==> src/rtl/serial_demux_1to8.sv <==
// serial_demux_1to8
//   Assembles an LSB-first serial bit stream into 8-bit words. It is the
//   inverse of an 8:1 select: frame bit k lands on O[k].
//
// Ports
//   clk      in   rising-edge clock
//   rst      in   synchronous active-high reset
//   i        in   serial data bit
//   i_valid  in   qualifies i and sof
//   sof      in   start of frame (marks frame bit 0)
//   O        out  [7:0] last completed word, registered
//   o_valid  out  one-cycle pulse when O has just been updated
//   S        out  [2:0] index of the next bit to be written
//   busy     out  high while a frame is partially received
//   err      out  sticky frame error (sof seen mid-frame), cleared by rst
module serial_demux_1to8 (
    input  logic       clk,
    input  logic       rst,
    input  logic       i,
    input  logic       i_valid,
    input  logic       sof,
    output logic [7:0] O,
    output logic       o_valid,
    output logic [2:0] S,
    output logic       busy,
    output logic       err
);

    typedef enum logic {
        IDLE = 1'b0,
        RECV = 1'b1
    } state_t;

    state_t     state, state_n;
    logic [7:0] asm_buf, asm_buf_n;
    logic [7:0] o_n;
    logic [2:0] s_n;
    logic       o_valid_n;
    logic       err_n;
    logic [7:0] wr_word;

    // Assembly buffer with the incoming bit placed at the current index.
    // On completion this is the finished word, bit 7 included.
    always_comb begin
        wr_word    = asm_buf;
        wr_word[S] = i;
    end

    always_comb begin
        state_n   = state;
        asm_buf_n = asm_buf;
        o_n       = O;
        s_n       = S;
        o_valid_n = 1'b0;
        err_n     = err;
        if (i_valid) begin
            case (state)
                IDLE: begin
                    // Bits without sof outside a frame are dropped.
                    if (sof) begin
                        asm_buf_n = {7'b0, i};
                        s_n       = 3'd1;
                        state_n   = RECV;
                    end
                end
                RECV: begin
                    if (sof) begin
                        // Restart: the partial frame is thrown away and
                        // this bit becomes bit 0 of a new frame.
                        err_n     = 1'b1;
                        asm_buf_n = {7'b0, i};
                        s_n       = 3'd1;
                    end else if (S == 3'd7) begin
                        asm_buf_n = wr_word;
                        o_n       = wr_word;
                        s_n       = 3'd0;
                        o_valid_n = 1'b1;
                        state_n   = IDLE;
                    end else begin
                        asm_buf_n = wr_word;
                        s_n       = S + 3'd1;
                    end
                end
                default: state_n = IDLE;
            endcase
        end
    end

    always_ff @(posedge clk) begin
        if (rst) begin
            state   <= IDLE;
            asm_buf <= 8'h00;
            O       <= 8'h00;
            S       <= 3'd0;
            o_valid <= 1'b0;
            err     <= 1'b0;
        end else begin
            state   <= state_n;
            asm_buf <= asm_buf_n;
            O       <= o_n;
            S       <= s_n;
            o_valid <= o_valid_n;
            err     <= err_n;
        end
    end

    assign busy = (state == RECV);

endmodule

==> config.mk <==
export PLATFORM = ihp-sg13g2
export DESIGN_NAME = serial_demux_1to8
export DESIGN_NICKNAME = d
export VERILOG_FILES = /design/src/rtl/serial_demux_1to8.sv
export SDC_FILE = /design/constraint.sdc
export NUM_CORES = 1
export LEC_CHECK = 0
export ABC_AREA = 1
export BUFFER_PORTS_ARGS = -buffer_cell sg13g2_buf_2
export CAP_MARGIN = 25
export CORE_AREA = 20 20 83 86
export CTS_BUF_LIST = sg13g2_buf_8
export CTS_CLUSTER_SIZE = 7
export DETAILED_ROUTE_END_ITERATION = 8
export DIE_AREA = 0 0 103 106
export GPL_TIMING_DRIVEN = 0
export PLACE_DENSITY = 0.75
export REMOVE_ABC_BUFFERS = 1
export SETUP_SLACK_MARGIN = 0.05
export SLEW_MARGIN = 20
export SYNTH_ARGS = -nofsm -noshare
export SYNTH_HDL_FRONTEND = slang
export SYNTH_SLANG_ARGS = --single-unit
==> constraint.sdc <==
create_clock -name clk -period 2.4 [get_ports clk]
set_clock_uncertainty 0.1 [all_clocks]
set_input_delay 0.12 -clock clk [delete_from_list [all_inputs] [get_ports clk]]
set_output_delay 0.12 -clock clk [all_outputs]
set_load 0.02 [all_outputs]
Word level (Yosys, flattened, before mapping):

Cells that the tools add are included.

* reduce and logical (&&, ||, !) cells: 5
* order comparisons: 2
* multiplexer cells: 15
* $add $sub $neg: 1
* equality and inequality tests: 2
* bitwise logic cells: 3

Operators with widths (number)
* 8-bit 2-to-1 mux: 2
* 8-bit case mux with 2 select lines: 1
* 3-bit 2-to-1 mux: 3
* 8-bit bitwise mux: 1
* 3-bit case mux with 2 select lines: 1
* 1-bit 2-to-1 mux: 5
* 3-bit by 4-bit < comparator with 1-bit output, second input constant: 1
* 4-bit AND reduction: 1
* 4-bit OR reduction: 1
* 3-bit by 1-bit adder with 3-bit output, second input constant: 1
* 1-bit demux with 3-bit select: 1
* 3-bit equality test, second input constant: 1
* 3-bit by 1-bit greater-or-equal comparator with 1-bit output, second input constant: 1
* 1-bit inverter: 3
* 3-bit AND reduction: 1
* 2-bit inequality test, second input constant: 1
* 1-bit case mux with 2 select lines: 1
* 2-bit AND reduction: 1
* 1-bit logical AND: 1

* register bits: 22
* logic and storage cells: 34

Longest topological paths before layout:

Gate-level depths: netlist of run 1.

* word-level depth: 7
* mapped depth: 7
* depth with buffers taken out: 6

Worst setup path after synthesis of run 1:

OpenSTA, ideal clock, no wires.

* path type: reg2reg
* from: register S[1]
* to: register O[0]
* clock period less this slack: 1.062 ns
* path slack: 1.338 ns
* setup time: 0.126 ns
* data required time: 2.174 ns
* stages on the path, launching flop included: 7
* arrival: 0.837 ns
* cell sequence: dfrbpq_1 -> nand2_1 -> nor2_1 -> nand2_2 -> inv_8 -> nor2_1 -> nor3_2

* longest elaborated chain between the ends: 5

Ends and longest elaborated chain
* start: declaration: RTL line 24 `output logic [2:0] S,`
* start signal: assignment: RTL line 101 `S <= s_n;`
* 3-bit by 4-bit < comparator with 1-bit output (not written as such) or 3-bit by 1-bit greater-or-equal comparator with 1-bit output (tied branches): RTL line 46 `wr_word[S] = i;`
* 1-bit logical AND (not written as such): RTL line 46
* 1-bit 2-to-1 mux (not written as such): RTL line 46
* 1-bit demux with 3-bit select: RTL line 46
* 8-bit bitwise mux: RTL line 46
* end signal: assignment: RTL line 100 `O <= o_n;`
* end: declaration: RTL line 22 `output logic [7:0] O,`

Several ways; a longest one is shown, not always the timed one.
A chain may end at the register's enable or synchronous reset.

Worst setup path in the final report of run 1:

* from: register S[1]
* to: register O[3]

Same word-level chain as after synthesis.

==> results of run 1 <==
[metal layers]
metal   track usage  wire length (um)  vias up
Metal5            0                 0        -
Metal2        0.140              1970      429
Metal3       0.0685              1380       17
Metal4            0                49        0
Metal1            -                 -      541
[power by group through the flow]
stage	registers, mW	clock network [mW]	logic, mW
3_3_place_gp	0.487	0	0.0316
4_1_cts	0.483	0.254	0.0339
6_report	0.483	0.248	0.0345
2_1_floorplan	0.488	0	0.0178
3_5_place_dp	0.487	0	0.0338
5_1_grt	0.483	0.267	0.0394
[final timing paths]
path / slack, ns / end / cells past startpoint / start
max: 1.12 / O[3] / 8 / S[1]
min reg2reg: 0.20 / err / 2 / err
max reg2reg: 1.12 / O[3] / 8 / S[1]
min: 0.1 / O[7] / 3 / i
[logic make-up after synthesis]
logic type,count (synthesis),synth area share
and+or+nand+nor,70,0.288
AOI/OAI and AO/OA,27,0.125
DFF,21,0.513
buffers and inverters,14,0.0633
xor gates and xnor gates,1,0.00724
other,1,0.00362
[area by class of cell]
| cell class | count | area (um2) | share of cell area |
|---|---|---|---|
| clock buffer | 5 | 118 | 0.0479 |
| tie | 21 | 152 | 0.0619 |
| sequential | 21 | 1030 | 0.418 |
| timing repair buffer | 26 | 221 | 0.0900 |
| inverter | 10 | 81.6 | 0.0332 |
| multi-input combinational | 98 | 842 | 0.342 |
| clock inverter | 3 | 16.3 | 0.00664 |
[Yosys cell counts]
cell       n
nor3_1     1
nor2_2     1
buf_8      1
nor2_1    18
nand2b_1   5
a21o_1     1
nand2_1   25
nand3_1   16
tiehi      1
a21oi_1   18
inv_1      7
xnor2_1    1
inv_8      2
buf_1      3
nor3_2     2
nand2_2    2
a22oi_1    1
dfrbpq_1  21
o21ai_1    7
inv_2      1
[worst reg2reg max path, stage delays in order (launching register included)]
cell and delay (ns):
dfrbpq_1 0.18, buf_1 0.14, nand2_1 0.11, nor2_1 0.13
nand2_2 0.09, buf_1 0.20, inv_8 0.06, nor2_1 0.05
nor3_2 0.08
[stage by stage]
step	setup slack [ns]	total power [mW]	utilization	hold WS, ns	cell area (um2)
global placement	1.25	0.519	0.601	0.186	2270
finish	1.12	0.765	0.652	0.0991	2460
detailed placement	1.13	0.521	0.616	0.193	2330
CTS	1.11	0.771	0.652	0.101	2460
floorplan	1.33	0.506	-	0.0727	2100
global route	0.992	0.790	0.652	0.114	2460
[registers in the layout, indices dropped and copies added, names as in the netlist]
| register | flops |
|---|---|
| O | 8 |
| asm_buf | 7 |
| err | 1 |
| o_valid | 1 |
| S | 3 |
| busy | 1 |
[placed cells by master (no fill, tap or decap), types with 7 or more instances in the layout]
master | synthesis | layout
a21oi_1 | 18 | 18
nand2_1 | 25 | 25
nand3_1 | 16 | 16
dfrbpq_1 | 21 | 21
nor2_1 | 18 | 18
o21ai_1 | 7 | 7
buf_2 | 0 | 18
tiehi | 1 | 21
buf_1 | 3 | 8
inv_1 | 7 | 10
==> impl_metrics.env, run 1 <==
export IMPL_core_area_um2=3770
export IMPL_net_switching_power_uw=118
export IMPL_route_detailed_drc=0
export IMPL_yosysTopAreaCellShare=0.513
export IMPL_dp_hpwl_mm=2.77
export IMPL_grt_pass1_vias=982
export IMPL_hold_path_class="in2reg"
export IMPL_finalCritPeriodShare=0.531
export IMPL_clkSinkCount=21
export IMPL_worst_ep_required_time_ns=2.31
export IMPL_routed_wl_mm=3.40
export IMPL_grt_pass1_wl_mm=5.82
export IMPL_p_comb_frac=0.045
export IMPL_nWellTaps=0
export IMPL_setup_viol=0
export IMPL_p_leak_nw=91.4
export IMPL_cts_buffers=5
export IMPL_rsz0062_at_grt="false"
export IMPL_die_height_um=106
export IMPL_num_rows=16
export IMPL_crit_type="reg2reg"
export IMPL_p_sw_frac=0.155
export IMPL_grtUsageTotal=0.0494
export IMPL_worstPathArrival_ns=1.19
export IMPL_antenna_found_initial=0
export IMPL_avgSynthCellArea_um2=15.0
export IMPL_diodes=0
export IMPL_crit_path_max_fanout=8
export IMPL_report_final_hold_viol_count=0
export IMPL_cts_buffer_depth=2
export IMPL_grt_ovfl_total=0
export IMPL_cts_resized=0
export IMPL_p_per_area_nw_per_um2=311
export IMPL_fp_dieW_um=103
export IMPL_status="complete, no violations"
export IMPL_layout_nets=188
export IMPL_sequentialPowerShare=0.631
export IMPL_vias_per_cell=5.36
export IMPL_area_delta_synth_final_pct=22.7
export IMPL_endpoint_kind="register"
export IMPL_fin_cells=184
export IMPL_port_buffers=18
export IMPL_synth_area_leaders="dfrbpq_1 (51%), nand2_1 (9.0%), a21oi_1 (8.1%)"
export IMPL_critPathMaxStageDelay_ns=0.20
export IMPL_slowest_stage="buf_1"
export IMPL_start_kind="register"
export IMPL_cp_cell_sequence="buf_1 -> nand2_1 -> nor2_1 -> nand2_2 -> buf_1 -> inv_8 -> nor2_1 -> nor3_2"
export IMPL_synth_cell_types=20
export IMPL_fin_crit_ns=1.28
export IMPL_clockPowerShare=0.324
export IMPL_grt_max_degree=9
export IMPL_place_inst=176
export IMPL_wl_per_cell_um=18.5
export IMPL_max_freq_mhz=784
export IMPL_drv_fanout=0
export IMPL_tightest_slew_ns=0.231
export IMPL_slew_headroom=0.908
export IMPL_root_buffer="buf_8"
export IMPL_fin_tns_setup_ns=0
export IMPL_p_int_uw=647
export IMPL_routabilityCongestion=0.473
export IMPL_clk_transition_reported_paths_ns=0.03
export IMPL_yosys_area_top_type="dfrbpq_1"
export IMPL_syn_inst=134
export IMPL_num_io_pins=19
export IMPL_ys_seq_area_frac=0.513
export IMPL_holdBufCountCts=0
export IMPL_max_cap_violations=0
export IMPL_cts_tree="built"
export IMPL_postCtsSetupBuffers=0
export IMPL_peakVddDrop_uv=3150
export IMPL_clk_latency_ns=0.14
export IMPL_cp_top_family="simple AND/OR/NAND/NOR gates"
export IMPL_path_buf_inv=3
export IMPL_ant_nets=0
export IMPL_die_area_um2=10900
export IMPL_netlist_area_um2=2000
export IMPL_vias=987
export IMPL_final_max_slew_viol_count=0
export IMPL_synth_warnings=1
export IMPL_initial_core_util=0.531
export IMPL_drive_gt1_frac=0.168
export IMPL_drtIter0Drc=51
export IMPL_synth_seq_cells=21
export IMPL_cts_max_level=2
export IMPL_first_pass_iters=6
export IMPL_fill_cells=210
(Power assumes the default switching activity.)
==> inputs of run 2 (changes only) <==
Clock period 2.4 ns to 1.31 ns, I/O delays scaled along.
==> impl_metrics.env, run 2 (synthesized netlist as in run 1, its figures left out) <==
export IMPL_peakVddDrop_uv=5770
export IMPL_endpoint_kind="register"
export IMPL_first_pass_iters=4
export IMPL_drt_metal2_wl_mm=2.03
export IMPL_root_buffer="buf_8"
export IMPL_worstPathArrival_ns=1.06
export IMPL_drtIter0Drc=64
export IMPL_fp_dieW_um=103
export IMPL_die_height_um=106
export IMPL_hold_path_class="in2reg"
export IMPL_cts_buffer_depth=2
export IMPL_reg_largest_list="O x8, asm_buf x7, S x3"
export IMPL_total_power_mw=1.40
export IMPL_initial_core_util=0.531
export IMPL_grt_ovfl_total=0
export IMPL_final_max_slew_viol_count=0
export IMPL_cts_max_level=2
export IMPL_num_rows=16
export IMPL_crit_path_max_fanout=8
export IMPL_p_per_area_nw_per_um2=568
export IMPL_max_freq_mhz=875
export IMPL_ant_nets=0
export IMPL_vias=993
export IMPL_grt_pass1_vias=984
export IMPL_wl_per_cell_um=18.9
export IMPL_dr_wl_metal4_um=89
export IMPL_fin_ws_ns=0.167
export IMPL_routed_wl_mm=3.48
export IMPL_port_buffers=18
export IMPL_largest_register_ff_count=8
export IMPL_dp_hpwl_mm=2.77
export IMPL_num_io_pins=19
export IMPL_fin_cells=184
export IMPL_cts_tree="built"
export IMPL_antenna_found_initial=0
export IMPL_holdBufCountCts=0
export IMPL_place_inst=176
export IMPL_max_cap_violations=0
export IMPL_final_area_um2=2470
export IMPL_nWellTaps=0
export IMPL_grt_max_degree=9
export IMPL_routabilityCongestion=0.473
export IMPL_drv_fanout=0
export IMPL_crit_type="reg2reg"
export IMPL_holdWs_ns=0.0425
export IMPL_clk_latency_ns=0.14
export IMPL_die_area_um2=10900
export IMPL_finalCritPeriodShare=0.872
export IMPL_grt_pass1_wl_mm=5.83
export IMPL_p_leak_nw=91.0
export IMPL_area_delta_synth_final_pct=23.3
export IMPL_slew_headroom=0.921
export IMPL_start_kind="register"
export IMPL_mostFrequentLayoutCells="nand2_1 (25), tiehi (21), buf_2 (21), dfrbpq_1 (20), a21oi_1 (18)"
export IMPL_layout_nets=188
export IMPL_setup_viol=0
export IMPL_regMostFlops="O"
export IMPL_tightest_slew_ns=0.199
export IMPL_drive_gt1_frac=0.196
export IMPL_postPlaceCellArea_um2=2330
export IMPL_pre_cts_slack_ns=0.0433
export IMPL_grtUsageTotal=0.0494
export IMPL_fin_tns_setup_ns=0
export IMPL_fin_crit_ns=1.14
export IMPL_worst_ep_required_time_ns=1.22
export IMPL_rsz0062_at_grt="false"
export IMPL_report_final_hold_viol_count=0
export IMPL_status="complete, no violations"
export IMPL_mostFrequentLayoutCell="nand2_1"
export IMPL_core_area_um2=3770
export IMPL_diodes=0
export IMPL_postCtsSetupBuffers=0
export IMPL_clkSinkCount=21
export IMPL_utilization=0.655
export IMPL_clk_transition_reported_paths_ns=0.03
export IMPL_cts_buffers=5
export IMPL_route_detailed_drc=0
export IMPL_wl_metal3_mm=1.36
export IMPL_vias_per_cell=5.40
==> run 2: changes by cell type in the layout (fill, tap and decap cells not counted) <==
cell	previous run	this run
dfrbpq_1	21	20
nor2_2	1	2
buf_2	18	21
nor2_1	18	17
dfrbpq_2	0	1
buf_1	8	5
==> run 2: what timing repair did <==
item                                    4_1_cts  5_1_grt
gates resized for setup                       1        4
endpoints found under the setup margin        5        8
pin swaps                                     0        0
==> run 2: path summary, 6_finish.rpt <==
path                            from  endpoint  slack [ns]  depth (start not counted)
worst min register to register   err       err        0.20                          2
worst min-delay path               i      O[7]        0.04                          3
worst max register to register  S[1]      O[3]        0.17                          8
worst max-delay path            S[1]      O[3]        0.17                          8
==> run 2: critical path: stages (launching register included) <==
cell      delay, ns
dfrbpq_1       0.19
buf_2          0.12
nand2_1        0.11
nor2_2         0.09
nand2_2        0.08
buf_2          0.15
inv_8          0.05
nor2_1         0.04
nor3_2         0.08
==> run 2: final cells by class <==
cell class                 instances  area, um2
inverter                          10       81.6
tie                               21        152
fill                             210       1300
sequential                        21       1030
timing repair buffer              26        227
clock buffer                       5        118
multi-input combinational         98        846
clock inverter                     3       16.3
==> run 2: routing by layer <==
layer | GRT usage | share of wire
Metal2 | 0.140 | 0.58
Metal3 | 0.0685 | 0.39
Metal4 | 0 | 0.026
Metal5 | 0 | 0
==> run 2: power breakdown <==
group	total [mW]	switching [mW]	internal (mW)
registers	0.885	0.00601	0.879
logic	0.0638	0.0453	0.0185
clock network	0.454	0.166	0.288
total	1.40	0.217	1.19
